===== src/rtl/rf_pkg.sv =====
// Shared types for the register-file write path: address/data widths and the
// write-request record carried from requesters to the write port.
package rf_pkg;

    localparam int unsigned ADDR_W = 5;
    localparam int unsigned DATA_W = 32;

    typedef logic [ADDR_W-1:0] rf_addr_t;
    typedef logic [DATA_W-1:0] rf_data_t;

    localparam rf_addr_t REG_ZERO = '0;

    typedef struct packed {
        rf_addr_t addr;
        rf_data_t data;
    } wr_req_t;

endpackage


===== src/rtl/rr_arbiter.sv =====
// Pure combinational NREQ-way round-robin search starting at ptr_i.
// Produces a one-hot grant plus the granted index; no state of its own.
module rr_arbiter #(
    parameter int unsigned NREQ  = 4,
    parameter int unsigned PTR_W = (NREQ > 1) ? $clog2(NREQ) : 1
) (
    input  logic [NREQ-1:0]  req_i,
    input  logic [PTR_W-1:0] ptr_i,
    output logic [NREQ-1:0]  gnt_o,
    output logic [PTR_W-1:0] idx_o,
    output logic             valid_o
);

    int unsigned cand;
    logic        found;

    always_comb begin
        gnt_o = '0;
        idx_o = '0;
        found = 1'b0;
        cand  = 0;
        for (int unsigned k = 0; k < NREQ; k++) begin
            cand = (32'(ptr_i) + k) % NREQ;
            if (!found && req_i[PTR_W'(cand)]) begin
                found                = 1'b1;
                gnt_o[PTR_W'(cand)]  = 1'b1;
                idx_o                = PTR_W'(cand);
            end
        end
        valid_o = found;
    end

endmodule


===== src/rtl/rf_write_arbiter.sv =====
// Round-robin share of the register-file write port among NREQ writeback units.
// The winner is registered for one cycle; writes to register 0 are swallowed.
module rf_write_arbiter
    import rf_pkg::*;
#(
    parameter int unsigned ADDR  = ADDR_W,
    parameter int unsigned BUS_W = DATA_W,
    parameter int unsigned NREQ  = 4
) (
    input  logic                  reloj,
    input  logic                  reset,
    input  logic [NREQ-1:0]       req,
    input  logic [NREQ*ADDR-1:0]  req_addr,
    input  logic [NREQ*BUS_W-1:0] req_data,
    input  logic                  stall,
    output logic [NREQ-1:0]       gnt,
    output logic                  rd_we,
    output logic [ADDR-1:0]       rd_addr,
    output logic [BUS_W-1:0]      rd_w_data,
    output logic                  busy
);

    localparam int unsigned PTR_W = $clog2(NREQ);

    logic [PTR_W-1:0] ptr_q, ptr_d;
    logic             rd_we_q, rd_we_d;
    logic [ADDR-1:0]  rd_addr_q, rd_addr_d;
    logic [BUS_W-1:0] rd_data_q, rd_data_d;
    logic [7:0]       drop_cnt_q, drop_cnt_d;

    logic [NREQ-1:0]  req_elig;
    logic [NREQ-1:0]  arb_gnt;
    logic [PTR_W-1:0] arb_idx;
    logic             arb_valid;
    logic [ADDR-1:0]  win_addr;
    logic [BUS_W-1:0] win_data;
    logic             win_zero;

    // Masking the arbiter input keeps gnt low during stall and while in reset.
    assign req_elig = (stall || !reset) ? '0 : req;

    rr_arbiter #(
        .NREQ  (NREQ),
        .PTR_W (PTR_W)
    ) u_arb (
        .req_i   (req_elig),
        .ptr_i   (ptr_q),
        .gnt_o   (arb_gnt),
        .idx_o   (arb_idx),
        .valid_o (arb_valid)
    );

    assign win_addr = req_addr[32'(arb_idx)*ADDR +: ADDR];
    assign win_data = req_data[32'(arb_idx)*BUS_W +: BUS_W];
    assign win_zero = (win_addr == ADDR'(REG_ZERO));

    always_comb begin
        ptr_d      = ptr_q;
        rd_we_d    = 1'b0;
        rd_addr_d  = rd_addr_q;
        rd_data_d  = rd_data_q;
        drop_cnt_d = drop_cnt_q;
        if (arb_valid) begin
            ptr_d     = (32'(arb_idx) == NREQ - 1) ? '0 : arb_idx + PTR_W'(1);
            rd_we_d   = !win_zero;
            rd_addr_d = win_addr;
            rd_data_d = win_data;
            if (win_zero && drop_cnt_q != 8'hFF) begin
                drop_cnt_d = drop_cnt_q + 8'd1;
            end
        end
    end

    always_ff @(posedge reloj or negedge reset) begin
        if (!reset) begin
            ptr_q      <= '0;
            rd_we_q    <= 1'b0;
            rd_addr_q  <= '0;
            rd_data_q  <= '0;
            drop_cnt_q <= '0;
        end else begin
            ptr_q      <= ptr_d;
            rd_we_q    <= rd_we_d;
            rd_addr_q  <= rd_addr_d;
            rd_data_q  <= rd_data_d;
            drop_cnt_q <= drop_cnt_d;
        end
    end

    assign gnt       = arb_gnt;
    assign busy      = (|req) && !(|arb_gnt);
    assign rd_we     = rd_we_q;
    assign rd_addr   = rd_addr_q;
    assign rd_w_data = rd_data_q;

    gnt_onehot: assert property (@(posedge reloj) disable iff (!reset) $onehot0(gnt));

endmodule


===== config.mk =====
export PLATFORM = ihp-sg13g2
export DESIGN_NAME = rf_write_arbiter
export DESIGN_NICKNAME = d
export VERILOG_FILES = /design/src/rtl/rf_pkg.sv /design/src/rtl/rr_arbiter.sv /design/src/rtl/rf_write_arbiter.sv
export SDC_FILE = /design/constraint.sdc
export NUM_CORES = 1
export LEC_CHECK = 0
export BUFFER_PORTS_ARGS = -buffer_cell sg13g2_buf_2
export CORE_MARGIN = 22
export CORE_UTILIZATION = 50
export DETAILED_ROUTE_END_ITERATION = 16
export HOLD_SLACK_MARGIN = 0.08
export PLACE_DENSITY_LB_ADDON = 0.25
export SYNTH_ARGS = -nofsm -noshare
export SYNTH_HDL_FRONTEND = slang
export SYNTH_SLANG_ARGS = --single-unit

===== constraint.sdc =====
create_clock -name reloj -period 2.87 [get_ports reloj]
set_clock_uncertainty 0.2 [all_clocks]
set_input_delay 0.287 -clock reloj [delete_from_list [all_inputs] [get_ports reloj]]
set_output_delay 0.287 -clock reloj [all_outputs]
set_load 0.005 [all_outputs]

* Word level (Yosys, flattened, before mapping)
Index checks and enable logic that the tools add are counted.
** Storage, ports and cells
- Bits in registers :: 40
- Latch bits :: 0
- RAM bits :: 0
- Bits in read-only memories :: 0
- Word-level logic and storage cells :: 72
- Memories kept :: 0
** Operators by class
- Add/subtract/negate cells :: 4
- $mul :: 1
- Divide/modulo/power cells :: 0
- $lt $le $gt $ge :: 8
- Equal/unequal tests :: 1
- Shift operators :: 2
- Multiplexer cells :: 31
- Bitwise gates (word level) :: 3
- Reduce and logical (&&, ||, !) cells :: 18
** Operators with widths (count)
- $shiftx A128 B8 Y32 :: 1
- $mux W4 :: 5
- $shiftx A20 B6 Y5 :: 1
- $mux W1 :: 13
- $lt A2 B3 Y1 const B :: 4
- $or A4 B4 Y4 :: 3
- $mux W2 :: 5
- $bmux W1 S2 :: 4
- $demux W1 S2 :: 4
- $ge A2 B1 Y1 const B :: 4
- $logic_and A1 B1 Y1 :: 8
- $reduce_or A4 Y1 :: 2
- $logic_not A1 Y1 :: 6
- $logic_not A5 Y1 :: 1
- $mul A2 B3 Y5 const B :: 1
- $add A2 B1 Y2 const B :: 2
- $add A2 B2 Y2 const B :: 2
- $eq A2 B2 Y1 const B :: 1
- $logic_or A1 B1 Y1 :: 1

* Logic depth before layout (Yosys ltp)
- Depth after elaboration :: 20
- Gate-level depth with buffers :: 11
- Mapped depth without buffers :: 7

* Modules after synthesis
Synthesis repeated with hierarchy kept, for this count alone.
** Unflattened totals
- Cell total of the unflattened synthesis :: 176
- Area total of the unflattened synthesis :: 4701.1 µm²
** Modules (own cells, without submodules)
- rf_write_arbiter :: times used 1, cells an instance 145, area an instance 4398.1 µm²
- rr_arbiter :: times used 1, cells an instance 31, area an instance 303.0 µm²

* Least setup slack after synthesis
OpenSTA, ideal clock, no wires.
- Kind :: input-to-output
- Start :: input port req[3]
- End :: output port busy
- Arrival :: 1206 ps
- Data required time :: 2383 ps
- Slack :: 1177 ps
- Stages on the path :: 10
- Path buffers :: 4
- Cells stage by stage :: buf_4 > mux2_1 > o21ai_1 > o21ai_1 > nand3_1 > buf_4 > or2_1 > buf_8 > buf_4 > nor2_1
** Between the ends
- Cells in the longest elaborated chain, start to end :: 16
- Elaborated cells between the ends (all ways) :: 29
- Those cells by class :: mux (16); bitwise (3); reduce/logical (10)
** RTL lines
- start: declaration :: RTL line rf_write_arbiter.sv:12 : input logic [NREQ-1:0] req,
- $mux W4 :: RTL line rf_write_arbiter.sv:40 : assign req_elig = (stall || !reset) ? '0 : req;
- $bmux W1 S2 :: RTL line rr_arbiter.sv:24 : if (!found && req_i[PTR_W'(cand)]) begin
- $mux W1 (implied by the code) :: RTL line rr_arbiter.sv:24
- $mux W1 :: RTL line rr_arbiter.sv:24
- $logic_not A1 Y1 :: RTL line rr_arbiter.sv:24
- $logic_and A1 B1 Y1 :: RTL line rr_arbiter.sv:24
- $mux W1 :: RTL line rr_arbiter.sv:24
- $logic_not A1 Y1 :: RTL line rr_arbiter.sv:24
- $logic_and A1 B1 Y1 :: RTL line rr_arbiter.sv:24
- $mux W1 :: RTL line rr_arbiter.sv:24
- $logic_not A1 Y1 :: RTL line rr_arbiter.sv:24
- $logic_and A1 B1 Y1 :: RTL line rr_arbiter.sv:24
- $mux W4 :: RTL line rr_arbiter.sv:24
- $reduce_or A4 Y1 :: RTL line rf_write_arbiter.sv:91 : assign busy = (|req) && !(|arb_gnt);
- $logic_not A1 Y1 :: RTL line rf_write_arbiter.sv:91
- $logic_and A1 B1 Y1 (*) :: RTL line rf_write_arbiter.sv:91
- end: declaration :: RTL line rf_write_arbiter.sv:20 : output logic busy
Every way passes the cells marked *; elsewhere a longest branch is shown, timed or not. The select of a mux whose other input is x is not followed.

* Worst setup path after layout
- Start :: input port reset
- End :: output port busy
** Between the ends
- Cells in the longest elaborated chain, start to end :: 18
- Elaborated cells between the ends (all ways) :: 30
- Those cells by class :: mux (16); bitwise (3); reduce/logical (11)
** RTL lines
- start: declaration :: RTL line rf_write_arbiter.sv:11 : input logic reset,
- $logic_not A1 Y1 (no source line) (*)
- $logic_or A1 B1 Y1 (*) :: RTL line rf_write_arbiter.sv:40
- $mux W4 (*) :: RTL line rf_write_arbiter.sv:40
- $bmux W1 S2 :: RTL line rr_arbiter.sv:24
- $mux W1 (implied by the code) :: RTL line rr_arbiter.sv:24
- $mux W1 :: RTL line rr_arbiter.sv:24
- $logic_not A1 Y1 :: RTL line rr_arbiter.sv:24
- $logic_and A1 B1 Y1 :: RTL line rr_arbiter.sv:24
- [2 not listed]
- $logic_and A1 B1 Y1 :: RTL line rr_arbiter.sv:24
- $mux W1 :: RTL line rr_arbiter.sv:24
- $logic_not A1 Y1 :: RTL line rr_arbiter.sv:24
- $logic_and A1 B1 Y1 :: RTL line rr_arbiter.sv:24
- $mux W4 (*) :: RTL line rr_arbiter.sv:24
- $reduce_or A4 Y1 (*) :: RTL line rf_write_arbiter.sv:91
- $logic_not A1 Y1 (*) :: RTL line rf_write_arbiter.sv:91
- $logic_and A1 B1 Y1 (*) :: RTL line rf_write_arbiter.sv:91
Marks and branches as above.

==> impl_metrics.json <==
{
  "cts_hold_buf": 1,
  "antenna_found_initial": 0,
  "wl_per_cell_um": 30.9,
  "final.setup.worst_slack_ns": 0.505,
  "chipWidth_um": 146,
  "leakagePower_nw": 238,
  "cts_root_buffer": "buf_4",
  "cts_setup_buffers": 0,
  "arrival_ns": 1.88,
  "drt-total-wl_um": 14900,
  "crit_type": "primary input to output port",
  "ys_types": 24,
  "p_seq_share_pct": 51.4,
  "gr-total-overflow": 0,
  "rows": 26,
  "cp.required_ns": 2.38,
  "tritoncts": "done",
  "design_area_mm2": 0.00701,
  "avgSynthCellArea_um2": 19.8,
  "grt_pass1_vias": 2950,
  "swShare_pct": 25.0,
  "synthCells": 262,
  "place_ws_ns": 0.630,
  "first_pass_iters": 4,
  "clock_sinks": 40,
  "crit_start": "reset",
  "dp_cells": 470,
  "dpl_cell_area_mm2": 0.00687,
  "min_period_over_period_pct": 82.4,
  "drv_fanout": 0,
  "dieArea_mm2": 0.0213,
  "hold_start": "rd_w_data[5]$_DFFE_PN0P_",
  "grt_usage_pct": 9.38,
  "drv_slew": 0,
  "place_congestion": 0.606,
  "mostFrequentLayoutCell": "buf_2",
  "path_delay_family": "simple AND/OR/NAND/NOR gates",
  "ys_seq_area_share_pct": 37.7,
  "setup_tns_ns": 0,
  "slowest_stage": "dlygate4sd3_1",
  "post-route-util_pct": 70.1,
  "vdd_drop_max_mv": 3.08,
  "pin_count": 198,
  "core_area_mm2": 0.0100,
  "timing.hold.ws_ns": 0.101,
  "p_clk_share_pct": 10.0,
  "syn_nets": 417,
  "total_power_mw": 2.36,
  "layout_min_cycle_time_ns": 2.36,
  "slew-limit-headroom_pct": 84.3,
  "ant_nets": 0,
  "synth_seq_cells": 40,
  "cts_buffers": 9,
  "via_count": 2683,
  "synthToLayoutAreaGrowth_pct": 34.9,
  "cellPowerDensity_mw_per_mm2": 336,
  "grt_max_degree": 9,
  "worst-slew-pin-transition_ns": 0.393,
  "vias_per_cell": 5.59,
  "die_y_um": 146,
  "cap_viol_max_count": 0,
  "combPwrFrac_pct": 38.6,
  "path_clk_slew_ns": 0.04,
  "h-tree-depth": 3,
  "grt_pass1_wl_um": 21900,
  "dpl.hpwl_um": 13000,
  "hold_viol": 0,
  "num_antenna_cells": 0,
  "outcome": "completed",
  "critical-path-max-stage-delay_ns": 0.35,
  "mostFrequentLayoutCells": "buf_2, mux2_1, dfrbpq_1",
  "fillCellCount": 486,
  "finalSetupViolCount": 0,
  "fin_cells": 480,
  "drc": 0,
  "p_int_mw": 1.77,
  "drive_above_1_share_pct": 43.8,
  "yosysWarnings": 1,
  "cts_resized": 0,
  "startpoint_type": "primary input",
  "timing.fmax_mhz": 423,
  "clock_path_buffers": 2,
  "syn_area_mm2": 0.00520,
  "drtIter0Drc": 216,
  "worstSkewPairLatency_ns": 0.22,
  "cp-end-kind": "output port",
  "p_sw_mw": 0.589,
  "min_path_type": "flip-flop to flip-flop",
  "r2r_start": "ptr_q[0]$_DFFE_PN0P_",
  "path_cells": "dlygate4sd3_1 -> buf_2 -> nor2b_2 -> o21ai_1 -> o21ai_1 -> nand3_1 -> or2_1 -> nor2_1 -> buf_2",
  "crit_buf_inv": 3,
  "crit_fanout": 8,
  "initial_core_util_pct": 52.0,
  "rsz0062_at_grt": "no",
  "nets": 637,
  "taps": 0,
  "numPortBuffers": 197
}
## flip-flops by register name, summed over array words and instances, names as in the netlist
register and flops:
rd_addr 5, rd_we 1, ptr_q 2, rd_w_data 32
## cell usage after synthesis
| master | instances | share of area [%] |
|---|---|---|
| a21o_1 | 1 | 0.24 |
| a21oi_1 | 6 | 1.0 |
| a22oi_1 | 20 | 4.2 |
| and2_1 | 2 | 0.35 |
| and4_1 | 1 | 0.28 |
| buf_1 | 2 | 0.28 |
| buf_16 | 1 | 0.87 |
| buf_2 | 3 | 0.52 |
| buf_4 | 11 | 3.1 |
| buf_8 | 5 | 2.3 |
| dfrbpq_1 | 40 | 38 |
| inv_1 | 25 | 2.6 |
| mux2_1 | 75 | 26 |
| mux4_1 | 15 | 11 |
| nand2_1 | 5 | 0.70 |
| nand2b_1 | 4 | 0.70 |
| nand3_1 | 2 | 0.35 |
| nand4_1 | 1 | 0.21 |
| nor2_1 | 5 | 0.70 |
| nor2b_2 | 1 | 0.24 |
| nor3_1 | 3 | 0.52 |
| nor4_1 | 2 | 0.42 |
| o21ai_1 | 27 | 4.7 |
| or2_1 | 5 | 0.87 |
## routing by layer
layer | track usage, % | part of all wire, % | wire (um) | up-vias
Metal1 | - | - | - | 1445
Metal5 | 0 | 0 | 0 | -
Metal4 | 0 | 2.0 | 292 | 0
Metal2 | 25.1 | 56 | 8270 | 1204
Metal3 | 13.8 | 42 | 6290 | 34
## area by class of cell
type	instances	area (um2)	area share [%]
clock buffer	9	131	1.86
sequential	40	1960	27.9
timing repair buffer	231	2050	29.2
multi-input combinational	175	2740	39.1
inverter	25	136	1.94
## worst paths after layout
check                                            endpoint  slack, ns  cells past startpoint
worst max-delay path                                 busy       0.51                      9
worst min-delay path             rd_w_data[5]$_DFFE_PN0P_       0.10                      2
worst max register to register   rd_w_data[4]$_DFFE_PN0P_       0.69                     10
worst min register to register   rd_w_data[5]$_DFFE_PN0P_       0.10                      2
max in group asynchronous       rd_w_data[26]$_DFFE_PN0P_       1.27                      5
min in group asynchronous          rd_addr[1]$_DFFE_PN0P_       0.43                      2
## power groups by stage
stage	combinational (mW)	clock (mW)	sequential, mW
floorplan	0.585	0	1.21
global placement	0.904	0	1.21
detailed placement	0.920	0	1.22
CTS	0.922	0.238	1.21
global route	0.995	0.261	1.23
finish	0.909	0.235	1.21
## tightest hold or removal path, cell delays in order (launching register included)
cell and delay (ns):
dfrbpq_1 0.18, inv_1 0.03, o21ai_1 0.05
## cells by family (layout without fill, tap and decap cells)
kind of cell / count (synthesis) / in the layout / share of synthesized area (%)
AOI/OAI and AO/OA: 54 / 54 / 10.2
buffers and inverters: 47 / 265 / 9.63
DFF: 40 / 40 / 37.7
muxes: 90 / 90 / 37.2
and+or+nand+nor: 31 / 31 / 5.34
No activity file was read; power rests on OpenSTA's default activity.
